[src/rtl/input_stream_packer_pkg.sv]
// Shared constants for the pad-word packer feeding the SNN wrapper stream.
// Beat and sample geometry must track the wrapper's streaming parameters.
package input_stream_packer_pkg;

   localparam int PAD_WIDTH        = 11;
   localparam int LANES            = 6;
   localparam int OUT_WIDTH        = PAD_WIDTH * LANES;
   localparam int FIFO_DEPTH       = 4;
   localparam int FIFO_PTR_WIDTH   = 2;
   localparam int BEATS_PER_SAMPLE = 15;
   localparam int BEAT_CNT_WIDTH   = 4;
   localparam int LANE_CNT_WIDTH   = 3;

   typedef logic [OUT_WIDTH-1:0] beat_t;

endpackage

[src/rtl/input_stream_packer_sync_fifo_beat.sv]
// Small synchronous beat FIFO; occupancy count separates full from empty.
// Caller guarantees no push when full and no pop when empty.
module sync_fifo_beat #(
   parameter int WIDTH     = 66,
   parameter int DEPTH     = 4,
   parameter int PTR_WIDTH = 2
) (
   input  logic                 clk,
   input  logic                 reset_n,
   input  logic                 flush_i,
   input  logic                 push_i,
   input  logic [WIDTH-1:0]     push_data_i,
   input  logic                 pop_i,
   output logic [WIDTH-1:0]     pop_data_o,
   output logic [PTR_WIDTH:0]   level_o
);

   localparam logic [PTR_WIDTH-1:0] PTR_ONE = PTR_WIDTH'(1);
   localparam logic [PTR_WIDTH:0]   LVL_ONE = (PTR_WIDTH+1)'(1);

   logic [WIDTH-1:0]     mem_q [DEPTH];
   logic [WIDTH-1:0]     mem_d [DEPTH];
   logic [PTR_WIDTH-1:0] wr_ptr_q, wr_ptr_d;
   logic [PTR_WIDTH-1:0] rd_ptr_q, rd_ptr_d;
   logic [PTR_WIDTH:0]   level_q, level_d;

   always_comb begin
      mem_d    = mem_q;
      wr_ptr_d = wr_ptr_q;
      rd_ptr_d = rd_ptr_q;
      level_d  = level_q;
      if (flush_i) begin
         mem_d    = '{default: '0};
         wr_ptr_d = '0;
         rd_ptr_d = '0;
         level_d  = '0;
      end else begin
         if (push_i) begin
            mem_d[wr_ptr_q] = push_data_i;
            wr_ptr_d        = wr_ptr_q + PTR_ONE;
         end
         if (pop_i) begin
            rd_ptr_d = rd_ptr_q + PTR_ONE;
         end
         unique case ({push_i, pop_i})
            2'b10:   level_d = level_q + LVL_ONE;
            2'b01:   level_d = level_q - LVL_ONE;
            default: level_d = level_q;
         endcase
      end
   end

   always_ff @(posedge clk or negedge reset_n) begin
      if (!reset_n) begin
         mem_q    <= '{default: '0};
         wr_ptr_q <= '0;
         rd_ptr_q <= '0;
         level_q  <= '0;
      end else begin
         mem_q    <= mem_d;
         wr_ptr_q <= wr_ptr_d;
         rd_ptr_q <= rd_ptr_d;
         level_q  <= level_d;
      end
   end

   assign pop_data_o = mem_q[rd_ptr_q];
   assign level_o    = level_q;

endmodule

[src/rtl/input_stream_packer.sv]
// Packs pad-rate words into 66-bit beats, buffers them, and issues them
// to the SNN wrapper under its registered ready, framing 15-beat samples.
module input_stream_packer
   import input_stream_packer_pkg::*;
(
   input  logic                      clk,
   input  logic                      reset_n,
   input  logic                      flush_i,
   input  logic                      pad_valid_i,
   input  logic [PAD_WIDTH-1:0]      pad_data_i,
   output logic                      pad_ready_o,
   output logic                      stream_valid_o,
   output logic [OUT_WIDTH-1:0]      stream_data_o,
   input  logic                      stream_ready_i,
   output logic                      sample_done_o,
   output logic [BEAT_CNT_WIDTH-1:0] beat_count_o,
   output logic [FIFO_PTR_WIDTH:0]   fifo_level_o,
   output logic                      overflow_o
);

   localparam logic [LANE_CNT_WIDTH-1:0] LANE_LAST =
      LANE_CNT_WIDTH'(LANES - 1);
   localparam logic [LANE_CNT_WIDTH-1:0] LANE_ONE =
      LANE_CNT_WIDTH'(1);
   localparam logic [FIFO_PTR_WIDTH:0] LEVEL_FULL =
      (FIFO_PTR_WIDTH+1)'(FIFO_DEPTH);
   localparam logic [BEAT_CNT_WIDTH-1:0] BEAT_LAST =
      BEAT_CNT_WIDTH'(BEATS_PER_SAMPLE - 1);
   localparam logic [BEAT_CNT_WIDTH-1:0] BEAT_ONE =
      BEAT_CNT_WIDTH'(1);

   logic [LANE_CNT_WIDTH-1:0] lane_cnt_q, lane_cnt_d;
   beat_t                     beat_buf_q, beat_buf_d;
   logic                      stream_valid_q, stream_valid_d;
   beat_t                     stream_data_q, stream_data_d;
   logic                      sample_done_q, sample_done_d;
   logic [BEAT_CNT_WIDTH-1:0] beat_cnt_q, beat_cnt_d;
   logic                      overflow_q, overflow_d;

   logic                      accept;
   logic                      push;
   logic                      pop;
   beat_t                     push_data;
   beat_t                     fifo_head;
   logic [FIFO_PTR_WIDTH:0]   fifo_level;

   // Only the last lane can be stalled, so ready never depends on the sink.
   assign pad_ready_o = (lane_cnt_q != LANE_LAST) ||
                        (fifo_level < LEVEL_FULL);
   assign accept      = pad_valid_i && pad_ready_o;
   assign push        = accept && (lane_cnt_q == LANE_LAST) && !flush_i;
   assign pop         = (fifo_level != '0) && stream_ready_i && !flush_i;
   assign push_data   = {pad_data_i,
                         beat_buf_q[OUT_WIDTH-PAD_WIDTH-1:0]};

   sync_fifo_beat #(
      .WIDTH     (OUT_WIDTH),
      .DEPTH     (FIFO_DEPTH),
      .PTR_WIDTH (FIFO_PTR_WIDTH)
   ) u_fifo (
      .clk         (clk),
      .reset_n     (reset_n),
      .flush_i     (flush_i),
      .push_i      (push),
      .push_data_i (push_data),
      .pop_i       (pop),
      .pop_data_o  (fifo_head),
      .level_o     (fifo_level)
   );

   always_comb begin
      lane_cnt_d     = lane_cnt_q;
      beat_buf_d     = beat_buf_q;
      stream_valid_d = 1'b0;
      stream_data_d  = stream_data_q;
      sample_done_d  = 1'b0;
      beat_cnt_d     = beat_cnt_q;
      overflow_d     = overflow_q;
      if (flush_i) begin
         lane_cnt_d    = '0;
         beat_buf_d    = '0;
         stream_data_d = '0;
         beat_cnt_d    = '0;
         overflow_d    = 1'b0;
      end else begin
         if (accept) begin
            beat_buf_d[lane_cnt_q*PAD_WIDTH +: PAD_WIDTH] = pad_data_i;
            lane_cnt_d = (lane_cnt_q == LANE_LAST) ? '0
                       : lane_cnt_q + LANE_ONE;
         end
         if (pad_valid_i && !pad_ready_o) begin
            overflow_d = 1'b1;
         end
         if (pop) begin
            stream_valid_d = 1'b1;
            stream_data_d  = fifo_head;
            sample_done_d  = (beat_cnt_q == BEAT_LAST);
            beat_cnt_d     = (beat_cnt_q == BEAT_LAST) ? '0
                           : beat_cnt_q + BEAT_ONE;
         end
      end
   end

   always_ff @(posedge clk or negedge reset_n) begin
      if (!reset_n) begin
         lane_cnt_q     <= '0;
         beat_buf_q     <= '0;
         stream_valid_q <= 1'b0;
         stream_data_q  <= '0;
         sample_done_q  <= 1'b0;
         beat_cnt_q     <= '0;
         overflow_q     <= 1'b0;
      end else begin
         lane_cnt_q     <= lane_cnt_d;
         beat_buf_q     <= beat_buf_d;
         stream_valid_q <= stream_valid_d;
         stream_data_q  <= stream_data_d;
         sample_done_q  <= sample_done_d;
         beat_cnt_q     <= beat_cnt_d;
         overflow_q     <= overflow_d;
      end
   end

   assign stream_valid_o = stream_valid_q;
   assign stream_data_o  = stream_data_q;
   assign sample_done_o  = sample_done_q;
   assign beat_count_o   = beat_cnt_q;
   assign fifo_level_o   = fifo_level;
   assign overflow_o     = overflow_q;

endmodule

[config.mk]
export PLATFORM = asap7
export DESIGN_NAME = input_stream_packer
export DESIGN_NICKNAME = d
export VERILOG_FILES = /design/src/rtl/input_stream_packer_pkg.sv /design/src/rtl/input_stream_packer_sync_fifo_beat.sv /design/src/rtl/input_stream_packer.sv
export SDC_FILE = /design/constraint.sdc
export NUM_CORES = 1
export LEC_CHECK = 0
export ABC_AREA = 1
export BUFFER_PORTS_ARGS = -buffer_cell BUFx2_ASAP7_75t_R
export CORE_ASPECT_RATIO = 1.2
export CORE_MARGIN = 1
export CORE_UTILIZATION = 51
export CORNER = WC
export DETAILED_ROUTE_END_ITERATION = 6
export PLACE_DENSITY_LB_ADDON = 0.3
export SYNTH_ARGS = -nofsm -noshare
export SYNTH_HDL_FRONTEND = slang
export SYNTH_SLANG_ARGS = --single-unit
[constraint.sdc]
# times in ps, capacitances in fF
create_clock -name clk -period 1510 [get_ports clk]
set_input_delay 151 -clock clk [delete_from_list [all_inputs] [get_ports clk]]
set_output_delay 151 -clock clk [all_outputs]
set_load 3 [all_outputs]
Yosys cells after proc, flatten, opt, wreduce, memory -nomap -nowiden
Index checks and enable logic that the tools add are counted.

Flip-flop bits (word level): 413.

$add $sub $neg: 7. Multiply operators: 1. $lt $le $gt $ge: 4. Eq/ne operators: 5. Shift operators: 2. Muxes and demuxes: 31. Bitwise logic cells: 2. Reductions and logical operators: 16.

Operators by type and width (count): 264-bit 2-to-1 mux (2); 66-bit 2-to-1 mux (7); 264-bit bitwise mux (1); 66-bit binary-select mux with 2-bit select (1); 66-bit demux with 2-bit select (1); 66-bit bitwise mux (1); 11-bit by 34-bit variable shift with 66-bit output (first input constant) (1); 11-bit by 34-bit variable part select with 66-bit output (1); 7-bit negation with 34-bit output (1); 3-bit 2-to-1 mux (4); 4-bit 2-to-1 mux (3); 2-bit 2-to-1 mux (4); 2-bit nonzero test (4); 1-bit logical AND (7); 3-bit by 4-bit multiplier with 7-bit output (second input constant) (1); 3-bit by 1-bit adder with 3-bit output (second input constant) (2); 3-bit greater-or-equal comparator (second input constant) (2); 1-bit 2-to-1 mux (6); 2-bit NOT with 3-bit output (2); 3-bit case mux with 2 select lines (1); 3-bit nonzero test (2); 2-bit by 1-bit adder with 2-bit output (second input constant) (2); 4-bit by 1-bit adder with 4-bit output (second input constant) (1); 4-bit equality test (second input constant) (1); other kinds (9) (10).

Logic depth before layout (Yosys ltp)
Gate-level depths: netlist (run 1).

Depth after elaboration: 8. Gate-level depth with buffers: 10.

By module
From an unflattened synthesis (run 1), not the netlist that was laid out.

Cell total of the unflattened synthesis: 2110. Area, all modules: 301.529 µm².

Modules (own cells, without submodules): sync_fifo_beat (times used 1, cells each 1494, area an instance 208.261 µm²); input_stream_packer (times used 1, cells each 616, area an instance 93.268 µm²).

Least setup slack after synthesis (run 1)
No wires, ideal clock.

Kind: register to register. Start: register u_fifo.level_q[0] (netlist: u_fifo.level_o[0]). End: register u_fifo.level_q[2] (netlist: u_fifo.level_o[2]). Library setup time: 36.8 ps. Arrival time: 501.1 ps. Setup slack: 972.2 ps. Cell stages (with the launch flop): 11. Buffers on the path: 1. Cell sequence: DFFASRHQNx1 > INVx1 > OAI21x1 > NOR2x1 > BUFx2 > OAI21x1 > INVx1 > FAx1 > XOR2x2 > XOR2x2 > OAI21x1.

Longest elaborated chain between the ends: 8. Elaborated cells on any way between the ends: 15. Classes of those cells: 2 x add/sub; 1 x order compare; 2 x eq/ne; 2 x mux; 8 x reduce/logical.

Ends and longest elaborated chain: start, declared (line input_stream_packer_sync_fifo_beat.sv:25) `logic [PTR_WIDTH:0] level_q, level_d;`; start signal, assigned (line input_stream_packer_sync_fifo_beat.sv:63) `level_q <= level_d;`; 3-bit < comparator (line input_stream_packer.sv:49) `(fifo_level < LEVEL_FULL);`; 1-bit logical OR (line input_stream_packer.sv:48) `assign pad_ready_o = (lane_cnt_q != LANE_LAST) ||`; 1-bit logical AND (line input_stream_packer.sv:50) `assign accept = pad_valid_i && pad_ready_o;`; 1-bit logical AND (2 in a row) (line input_stream_packer.sv:51) `assign push = accept && (lane_cnt_q == LANE_LAST) && !flush_i;`; 2-bit by 1-bit equality test with 1-bit output or 2-bit equality test (tied branches) (line input_stream_packer_sync_fifo_beat.sv:45) `unique case ({push_i, pop_i})`; 3-bit case mux with 2 select lines (line input_stream_packer_sync_fifo_beat.sv:45); 3-bit 2-to-1 mux (line input_stream_packer_sync_fifo_beat.sv:32) `if (flush_i) begin`.

Several ways; a longest one is shown, not always the timed one. A chain may end at the register's enable or synchronous reset.

Worst setup path after layout (run 1)
Start: input flush_i. End: register u_fifo.mem_q[183] in the netlist's numbering.

Longest elaborated chain between the ends: 3. Elaborated cells on any way between the ends: 4. Classes of those cells: 1 x mux; 3 x reduce/logical.

Ends and longest elaborated chain: start, declared (line input_stream_packer.sv:8) `input logic flush_i,`; 1-bit logical NOT (line input_stream_packer.sv:51); 1-bit logical AND (line input_stream_packer.sv:51); 2-bit nonzero test (no line); end signal, assigned (line input_stream_packer_sync_fifo_beat.sv:60) `mem_q <= mem_d;`; end, declared (line input_stream_packer_sync_fifo_beat.sv:21) `logic [WIDTH-1:0] mem_q [DEPTH];`.

Several ways; a longest one is shown, not always the timed one.

==> flow_metrics.env, run 1 <==
export IMPL_ys_warn_count=1
export IMPL_failed_checks="slew limit"
export IMPL_cts_hold_fix_buffers=0
export IMPL_clock_sinks=402
export IMPL_drc=0
export IMPL_final_setup_skew_ps=15.5
export IMPL_finalHoldViolCount=0
export IMPL_cp_slowest_cell="BUFx2"
export IMPL_cts_tree="done"
export IMPL_cts_setup_buffers=0
export IMPL_core_area_um2=529
export IMPL_m4RoutedLength_um=851
export IMPL_cts_buffers=22
export IMPL_rsz0062_at_grt="no"
export IMPL_synth_distinct_cells=27
export IMPL_diodes=0
export IMPL_grt_pass1_vias=16300
export IMPL_cts_root_buf="BUFx8"
export IMPL_worst_pin_slew_ps=325
export IMPL_fin_tns_setup_ps=0
export IMPL_slew_headroom_pct=-1.65
export IMPL_ant_nets=0
export IMPL_area_growth_pct=10.7
export IMPL_drt_total_wl_mm=6.38
export IMPL_grt_max_degree=94
export IMPL_wl_m3_mm=3.27
export IMPL_fin_crit_sh_pct=52.1
export IMPL_cp_top_family="simple AND/OR/NAND/NOR gates"
export IMPL_first_pass_iters=5
export IMPL_startpoint_type="input port"
export IMPL_syn_cell_area_um2=273
export IMPL_synth_seq_area_share_pct=55.8
export IMPL_cp_num_buf_inv=3
export IMPL_finalSetupViolCount=0
export IMPL_clk_pin_slew_worst_paths_ps=24
export IMPL_track_usage_pct=12.0
export IMPL_final_cells=2240
export IMPL_worstPathRequired_ps=1596
export IMPL_cts_buffer_depth=3
export IMPL_p_leak_nw=2800
export IMPL_ctsResizeCount=0
export IMPL_worstSetupPathType="in -> reg"
export IMPL_io_pins=93
export IMPL_cpPeakStageDelay_ps=127
export IMPL_fin_crit_ps=787
export IMPL_overflow=0
export IMPL_start_util_pct=51.7
export IMPL_clock_latency_ps=135
export IMPL_wl_per_cell_um=2.85
export IMPL_syn_inst=1655
export IMPL_via_per_inst=8.28
export IMPL_dp_cells=2200
export IMPL_rows=93
export IMPL_hold_ws_ps=38.3
export IMPL_p_per_area_mw_per_mm2=1490
export IMPL_die_h_um=27.4
export IMPL_dr_first_iter_drc_count=484
export IMPL_nNetsFinal=2055
export IMPL_crit_chain="BUFx2 -> INVx4 -> NAND2x1 -> NOR2x2 -> NAND2x2 -> NAND2x1 -> BUFx2 -> OAI22x1"
export IMPL_routabilityCongestion=0.572
export IMPL_dp_hpwl_mm=3.75
export IMPL_irDropWorstVdd_mv=1.22
export IMPL_cap_violations=0
export IMPL_io_buffers=92
export IMPL_die_area_um2=633
export IMPL_vias=18500
export IMPL_grt_pass1_wl_mm=9.64
export IMPL_synth_seq_cells=402
export IMPL_top_layer_used="M5"
export IMPL_final_layout_size_suffix_gt1_share_pct=11.0
export IMPL_status="finished, violations left"
export IMPL_cp_max_fo=50
export IMPL_total_power_uw=450
export IMPL_hold_path_class="in -> async"
export IMPL_slew_violations=28
export IMPL_syn_avg_cell_area_um2=0.165
export IMPL_die_w_um=23.1
export IMPL_htree_levels=1
export IMPL_fin_util_pct=57.2
export IMPL_wl_m2_mm=2.16
export IMPL_clock_fmax_ghz=1.27
export IMPL_critPathArrivalTime_ps=873
export IMPL_endpoint_kind="register"
placed cells by master (no fill, tap or decap), types with 31 or more instances in the layout:
master	n
DFFASRHQNx1	402
AO22x1	56
INVx1	171
BUFx2	105
AO21x1	304
NAND2x1	74
OAI21x1	163
OAI22x1	198
OA21x2	31
TIEHIx1	402
state kept, by name, indices dropped and copies added (netlist names), 2 cells and up:
register / count
beat_buf_q: 55
beat_count_o: 4
lane_cnt_q: 3
stream_data_o: 66
u_fifo.level_o: 3
u_fifo.mem_q: 264
u_fifo.rd_ptr_q: 2
u_fifo.wr_ptr_q: 2
where the power goes:
group | internal, mW | switching [mW] | total (mW)
sequential | 0.148 | 0.00501 | 0.154
clock | 0.0943 | 0.0837 | 0.178
combinational | 0.0382 | 0.0780 | 0.118
worst register-to-register path, stage by stage, from the launching register on:
cell and delay [ps]:
DFFASRHQNx1 116, INVx2 37, NOR3x1 48, NAND2x1 52, NOR2x2 60, NAND2x2 125
NAND2x1 85, BUFx2 128, OAI22x1 59
synthesized netlist by cell type:
master,instances,area share [%]
NAND3x1,1,0.059
BUFx3,19,0.61
OAI21x1,163,7.0
NAND2x2,3,0.16
NOR2x1,19,0.61
AO21x1,304,9.7
XOR2x2,3,0.18
AND3x1,5,0.16
OAI22x1,198,11
NOR3x1,1,0.059
INVx2,2,0.043
FAx1,1,0.075
DFFASRHQNx1,402,56
OA21x2,31,1.2
AOI21x1,5,0.21
BUFx4f,8,0.34
NAND2x1,74,2.4
OR3x1,1,0.032
OR4x1,1,0.037
AO32x1,25,1.1
NOR2x2,1,0.053
TIEHIx1,1,0.016
OR2x2,1,0.032
INVx1,178,2.8
AND2x2,17,0.54
BUFx2,135,3.6
AO22x1,56,2.7
cell families after synthesis:
family	Yosys count	synth area share, %
compound gates	782	32.4
xor+xnor	3	0.176
fa+ha+maj	1	0.0747
buf+inv	342	7.45
flops	402	55.8
other cells	1	0.0160
simple gates	124	4.11
per-stage QoR:
stage | setup slack [ps] | cell area, um^2
floorplan | 972 | 291
global placement | 626 | 293
detailed placement | 610 | 293
CTS | 744 | 302
global route | 719 | 302
finish | 723 | 302
final cells by class:
type                            instances  area [um^2]
Clock buffer                           35         8.69
Clock inverter                          5        0.394
Fill cell                            2643          226
Inverter                              180         8.11
Multi-Input combinational cell        910          100
Sequential cell                       402          152
Tap cell                              186         5.42
Tie cell                              402         17.6
Timing Repair Buffer                  120         9.46
routing by layer:
metal / vias to the layer above / track usage [%]
M1: 6094 / -
M2: 10700 / 29.9
M3: 1620 / 25.2
M4: 118 / 2.25
M5: 0 / 1.61
M6: 0 / 0
M7: - / 0
final timing paths:
kind,from,to,slack [ps],cells after the start
max in group asynchronous,reset_n,u_fifo.mem_q[26]$_DFFE_PN0P_,1139,3
setup reg to reg,lane_cnt_q[1]$_DFFE_PN0P_,u_fifo.mem_q[183]$_DFFE_PN0P_,751,8
setup / recovery,flush_i,u_fifo.mem_q[183]$_DFFE_PN0P_,723,8
min in group clk,pad_valid_i,lane_cnt_q[0]$_DFFE_PN0P_,68,3
hold reg to reg,u_fifo.mem_q[4]$_DFFE_PN0P_,u_fifo.mem_q[4]$_DFFE_PN0P_,81,1
hold / removal,reset_n,stream_data_o[9]$_DFFE_PN0P_,38,1
Note: power is estimated with default switching activity, not from simulation.
==> inputs of run 2 (changes only) <==
--- a/config.mk
+++ b/config.mk
@@ -5,7 +5,7 @@
 export SDC_FILE = /design/constraint.sdc
 export NUM_CORES = 1
 export LEC_CHECK = 0
-export ABC_AREA = 1
+export ABC_AREA = 0
 export BUFFER_PORTS_ARGS = -buffer_cell BUFx2_ASAP7_75t_R
 export CORE_ASPECT_RATIO = 1.2
 export CORE_MARGIN = 1
==> constraint.sdc (replaced) <==
# times in ps, capacitances in fF
create_clock -name clk -period 780 [get_ports clk]
set_input_delay 78 -clock clk [delete_from_list [all_inputs] [get_ports clk]]
set_output_delay 78 -clock clk [all_outputs]
set_load 3 [all_outputs]
==> flow_metrics.env, run 2 <==
export IMPL_status="finished clean"
export IMPL_grt_pass1_wl_mm=9.91
export IMPL_cts_buffer_depth=3
export IMPL_drt_total_wl_mm=6.37
export IMPL_routabilityCongestion=0.570
export IMPL_fin_area_um2=326
export IMPL_irDropWorstVdd_mv=1.54
export IMPL_ys_top_cells_by_count="DFFASRHQNx1 (402), OR3x1 (265), OAI21x1 (256)"
export IMPL_critPathArrivalTime_ps=708
export IMPL_synth_top_area_share_pct=50.7
export IMPL_slew_violations=0
export IMPL_ys_warn_count=1
export IMPL_largest_register_ffs=264
export IMPL_grt_max_degree=90
export IMPL_endpoint_kind="register"
export IMPL_async_flop_share_pct=100
export IMPL_clk_pin_slew_worst_paths_ps=24
export IMPL_area_growth_pct=8.42
export IMPL_io_buffers=92
export IMPL_vias=19900
export IMPL_synth_distinct_cells=31
export IMPL_place_area_um2=316
export IMPL_cts_root_buf="BUFx8"
export IMPL_fin_crit_sh_pct=77.5
export IMPL_drc=0
export IMPL_syn_cell_area_um2=301
export IMPL_worstPathRequired_ps=883
export IMPL_finalSetupViolCount=0
export IMPL_rsz0062_at_grt="no"
export IMPL_hold_path_class="in -> reg"
export IMPL_mostFrequentLayoutCells="DFFASRHQNx1 (402), TIEHIx1 (402), OR3x1 (265), OAI21x1 (256), INVx1 (226)"
export IMPL_p_per_area_mw_per_mm2=2060
export IMPL_via_per_inst=7.67
export IMPL_cts_buffers=22
export IMPL_finalHoldViolCount=0
export IMPL_cap_violations=0
export IMPL_fin_crit_ps=604
export IMPL_worst_pin_slew_ps=272
export IMPL_p_leak_nw=3600
export IMPL_slew_headroom_pct=15.0
export IMPL_core_area_um2=586
export IMPL_diodes=0
export IMPL_synth_seq_area_share_pct=50.7
export IMPL_synth_top_area_cell="DFFASRHQNx1"
export IMPL_track_usage_pct=11.0
export IMPL_die_h_um=28.6
export IMPL_cts_hold_fix_buffers=11
export IMPL_hold_ws_ps=14.0
export IMPL_worstSetupPathType="reg -> reg"
export IMPL_dr_first_iter_drc_count=510
export IMPL_start_util_pct=51.4
export IMPL_grt_pass1_vias=18200
export IMPL_final_cells=2595
export IMPL_total_power_uw=673
export IMPL_rows=98
export IMPL_regMostFlops="u_fifo.mem_q"
export IMPL_clock_sinks=402
export IMPL_synth_area_leaders="DFFASRHQNx1 (51%), OAI21x1 (9.9%), OR3x1 (7.7%)"
export IMPL_dp_cells=2543
export IMPL_fin_tns_setup_ps=0
export IMPL_rrSetupSlack_ps=176
export IMPL_final_setup_skew_ps=12.9
export IMPL_ant_nets=0
export IMPL_overflow=0
export IMPL_synth_flop_cell="DFFASRHQNx1"
export IMPL_htree_levels=1
export IMPL_die_area_um2=691
export IMPL_startpoint_type="register"
export IMPL_wl_per_cell_um=2.45
export IMPL_first_pass_iters=4
export IMPL_nNetsFinal=2400
export IMPL_io_pins=93
export IMPL_die_w_um=24.2
export IMPL_dp_hpwl_mm=3.86
export IMPL_syn_inst=2025
export IMPL_syn_avg_cell_area_um2=0.149
export IMPL_post_synth_top_count_cell="DFFASRHQNx1"
export IMPL_synth_seq_cells=402
export IMPL_clock_fmax_ghz=1.66
export IMPL_cts_setup_buffers=0
export IMPL_clock_latency_ps=134
export IMPL_cp_max_fo=25
export IMPL_final_layout_size_suffix_gt1_share_pct=20.2
export IMPL_cts_tree="done"
==> run 2: changes by cell type after synthesis, sizes merged, moves of 39 or more <==
cell / before / now
OA21: 31 / 70
BUF: 162 / 210
AND2: 17 / 86
OR3: 1 / 265
OAI22: 198 / 66
OR2: 1 / 48
OAI21: 163 / 256
OA211: 0 / 86
INV: 180 / 231
AO21: 304 / 124
AO22: 56 / 0
==> run 2: area by class of cell <==
| cell class | instances | area [um^2] |
|---|---|---|
| fill | 2962 | 260 |
| sequential | 402 | 152 |
| multi-input combinational | 1181 | 119 |
| tie | 402 | 17.6 |
| timing repair buffer | 143 | 11.7 |
| inverter | 231 | 10.2 |
| clock buffer | 33 | 8.65 |
| tap | 196 | 5.72 |
| clock inverter | 7 | 0.583 |
==> run 2: worst max-delay path, cell delays in order (launching register included) <==
cell	delay, ps
DFFASRHQNx1	118
INVx1	68
NAND2x1	68
OR4x1	122
BUFx5	114
AND3x1	50
AO21x1	25
==> run 2: per-stage QoR <==
stage / utilization, % / setup WS, ps
6_report: 55.7 / 176
5_1_grt: 55.7 / 155
4_1_cts: 55.7 / 180
3_5_place_dp: 53.9 / 153
3_3_place_gp: 53.9 / 162
2_1_floorplan: - / 301
==> run 2: cells by family (layout without fill, tap and decap cells) <==
kind of cell,count (synthesis),after routing,share of synthesized area [%]
AOI/OAI and AO/OA,605,605,22.6
xor gates and xnor gates,2,2,0.107
adders and majority gates,1,1,0.0678
buffers and inverters,441,414,9.66
DFF,402,402,50.7
other,1,402,0.0145
and+or+nand+nor,573,573,16.9
==> run 2: metal layers <==
layer  routed length [um]  track usage [%]
M4                    700             1.86
M6                      0                0
M2                   2180             25.7
M3                   3390             24.6
M5                     99             1.41
M7                      0                0
==> run 2: path summary, 6_finish.rpt <==
check / startpoint / depth (start not counted) / to
max in group asynchronous: reset_n / 3 / u_fifo.mem_q[260]$_DFFE_PN0P_
min in group asynchronous: reset_n / 3 / stream_data_o[14]$_DFFE_PN0P_
hold reg to reg: beat_buf_q[2]$_DFFE_PN0P_ / 1 / u_fifo.mem_q[134]$_DFFE_PN0P_
hold / removal: pad_valid_i / 3 / lane_cnt_q[0]$_DFFE_PN0P_
setup reg to reg: lane_cnt_q[0]$_DFFE_PN0P_ / 6 / u_fifo.mem_q[192]$_DFFE_PN0P_
setup / recovery: lane_cnt_q[0]$_DFFE_PN0P_ / 6 / u_fifo.mem_q[192]$_DFFE_PN0P_
==> run 2: report_power, final <==
part           leakage, nW  total (mW)  switching, mW  internal (mW)
logic                 2690      0.0599         0.0448         0.0124
clock network          193       0.348          0.164          0.184
registers              723       0.265        0.00188          0.263
total                 3600       0.673          0.211          0.459
==> inputs of run 3 (changes only) <==
--- a/config.mk
+++ b/config.mk
@@ -5,7 +5,7 @@
 export SDC_FILE = /design/constraint.sdc
 export NUM_CORES = 1
 export LEC_CHECK = 0
-export ABC_AREA = 0
+export ABC_AREA = 1
 export BUFFER_PORTS_ARGS = -buffer_cell BUFx2_ASAP7_75t_R
 export CORE_ASPECT_RATIO = 1.2
 export CORE_MARGIN = 1
==> constraint.sdc (replaced) <==
# times in ps, capacitances in fF
create_clock -name clk -period 520 [get_ports clk]
set_input_delay 52 -clock clk [delete_from_list [all_inputs] [get_ports clk]]
set_output_delay 52 -clock clk [all_outputs]
set_load 3 [all_outputs]
==> flow_metrics.env, run 3 (same netlist as run 1, synthesis figures left out) <==
export IMPL_status="finished clean"
export IMPL_critPathArrivalTime_ps=588
export IMPL_vias=18800
export IMPL_clock_latency_ps=135
export IMPL_cp_slowest_cell="DFFASRHQNx1"
export IMPL_cts_buffer_depth=3
export IMPL_cap_violations=0
export IMPL_cts_hold_fix_buffers=9
export IMPL_mostFrequentLayoutCells="DFFASRHQNx1 (402), TIEHIx1 (402), AO21x1 (304), OAI22x1 (198), INVx1 (170)"
export IMPL_fin_area_um2=308
export IMPL_seq_power_share_pct=34.3
export IMPL_irDropWorstVdd_mv=3.05
export IMPL_fin_crit_sh_pct=95.9
export IMPL_die_area_um2=633
export IMPL_final_layout_size_suffix_gt1_share_pct=13.2
export IMPL_worst_pin_slew_ps=237
export IMPL_regMostFlops="u_fifo.mem_q"
export IMPL_startpoint_type="register"
export IMPL_p_per_area_mw_per_mm2=4240
export IMPL_rows=93
export IMPL_multi_input_area_um2=100
export IMPL_clock_fmax_ghz=2.00
export IMPL_dp_hpwl_mm=4.01
export IMPL_ant_nets=0
export IMPL_htree_levels=1
export IMPL_p_comb_share_pct=26.7
export IMPL_routabilityCongestion=0.579
export IMPL_core_area_um2=529
export IMPL_drc=0
export IMPL_register_area_um2=152
export IMPL_overflow=0
export IMPL_hold_ws_ps=8.44
export IMPL_dp_cells=2246
export IMPL_cp_max_fo=37
export IMPL_crit_chain="NOR3x1 -> NAND2x1 -> NOR2x2 -> BUFx2 -> NAND2x1 -> BUFx5 -> OAI21x1"
export IMPL_via_per_inst=8.21
export IMPL_clk_pin_slew_worst_paths_ps=25
export IMPL_finalSetupViolCount=0
export IMPL_start_util_pct=51.7
export IMPL_grt_pass1_vias=16700
export IMPL_place_area_um2=298
export IMPL_final_setup_skew_ps=15.2
export IMPL_grt_max_degree=82
export IMPL_p_leak_nw=2930
export IMPL_grt_pass1_wl_mm=9.88
export IMPL_die_w_um=23.1
export IMPL_cpMostUsedCell="NAND2x1"
export IMPL_die_h_um=27.4
export IMPL_n_fill_cell=2616
export IMPL_clock_sinks=402
export IMPL_fin_tns_setup_ps=0
export IMPL_wl_m2_mm=2.15
export IMPL_cts_setup_buffers=0
export IMPL_pwr_share_clk_pct=39.0
export IMPL_nNetsFinal=2110
export IMPL_track_usage_pct=12.4
export IMPL_area_growth_pct=12.7
export IMPL_worstPathRequired_ps=609
export IMPL_slew_headroom_pct=26.0
export IMPL_drt_total_wl_mm=6.52
export IMPL_switching_share_pct=37.1
export IMPL_cpPeakStageDelay_ps=119
export IMPL_endpoint_kind="register"
export IMPL_fin_util_pct=58.2
export IMPL_final_cells=2293
export IMPL_cts_root_buf="BUFx8"
export IMPL_finalHoldViolCount=0
export IMPL_first_pass_iters=4
export IMPL_m4RoutedLength_um=916
export IMPL_largest_register_ffs=264
export IMPL_diodes=0
export IMPL_p_int_uw=818
export IMPL_power_switching_uw=484
export IMPL_hold_path_class="in -> reg"
export IMPL_dr_first_iter_drc_count=517
export IMPL_wl_per_cell_um=2.84
export IMPL_fin_crit_ps=499
export IMPL_rsz0062_at_grt="no"
export IMPL_top_layer_used="M5"
export IMPL_cts_tree="done"
export IMPL_io_pins=93
export IMPL_cts_buffers=22
export IMPL_io_buffers=92
export IMPL_wl_m3_mm=3.35
export IMPL_slew_violations=0
export IMPL_ctsResizeCount=0
export IMPL_worstSetupPathType="reg -> reg"
## run 3: area by class of cell
class	instances	area share, %
sequential	402	49.5
multi-input combinational	910	32.6
clock inverter	3	0.0852
clock buffer	35	2.79
tie	402	5.71
timing repair buffer	175	4.92
tap	186	1.76
inverter	180	2.63
## run 3: worst max-delay path, delay by kind of cell (launching register included)
kind	cells	cell delay, ps
flip-flops	1	119
buffers and inverters	2	128
AO/OA/AOI/OAI	1	33
AND/OR/NAND/NOR	4	154
## run 3: final timing paths
kind	cells after the start	startpoint	end	slack, ps
worst max-delay path	7	lane_cnt_q[2]$_DFFE_PN0P_	u_fifo.mem_q[219]$_DFFE_PN0P_	21
worst min-delay path	3	pad_data_i[2]	beat_buf_q[46]$_DFFE_PN0P_	8
min in group asynchronous	4	reset_n	u_fifo.mem_q[27]$_DFFE_PN0P_	21
max in group asynchronous	4	reset_n	u_fifo.mem_q[132]$_DFFE_PN0P_	396
worst min register to register	1	u_fifo.mem_q[7]$_DFFE_PN0P_	u_fifo.mem_q[7]$_DFFE_PN0P_	81
worst max register to register	7	lane_cnt_q[2]$_DFFE_PN0P_	u_fifo.mem_q[219]$_DFFE_PN0P_	21
## run 3: power by group through the flow
stage	logic (mW)	registers, mW	clock network [mW]
6_report	0.349	0.447	0.509
5_1_grt	0.364	0.448	0.530
4_1_cts	0.347	0.448	0.511
3_5_place_dp	0.345	0.457	0
3_3_place_gp	0.344	0.457	0
2_1_floorplan	0.270	0.453	0
## run 3: routing by layer
layer | vias to the layer above | global-route usage, %
M7 | - | 0
M6 | 0 | 0
M5 | 0 | 1.65
M4 | 108 | 2.02
M3 | 1651 | 26.4
M2 | 10900 | 30.2
M1 | 6202 | -
## run 3: stage by stage
| stage | setup WS, ps | power [mW] |
|---|---|---|
| 2_1_floorplan | 8.10 | 0.723 |
| 3_3_place_gp | 47.4 | 0.801 |
| 3_5_place_dp | 40.3 | 0.803 |
| 4_1_cts | 29.2 | 1.31 |
| 5_1_grt | 13.4 | 1.34 |
| 6_report | 21.2 | 1.31 |
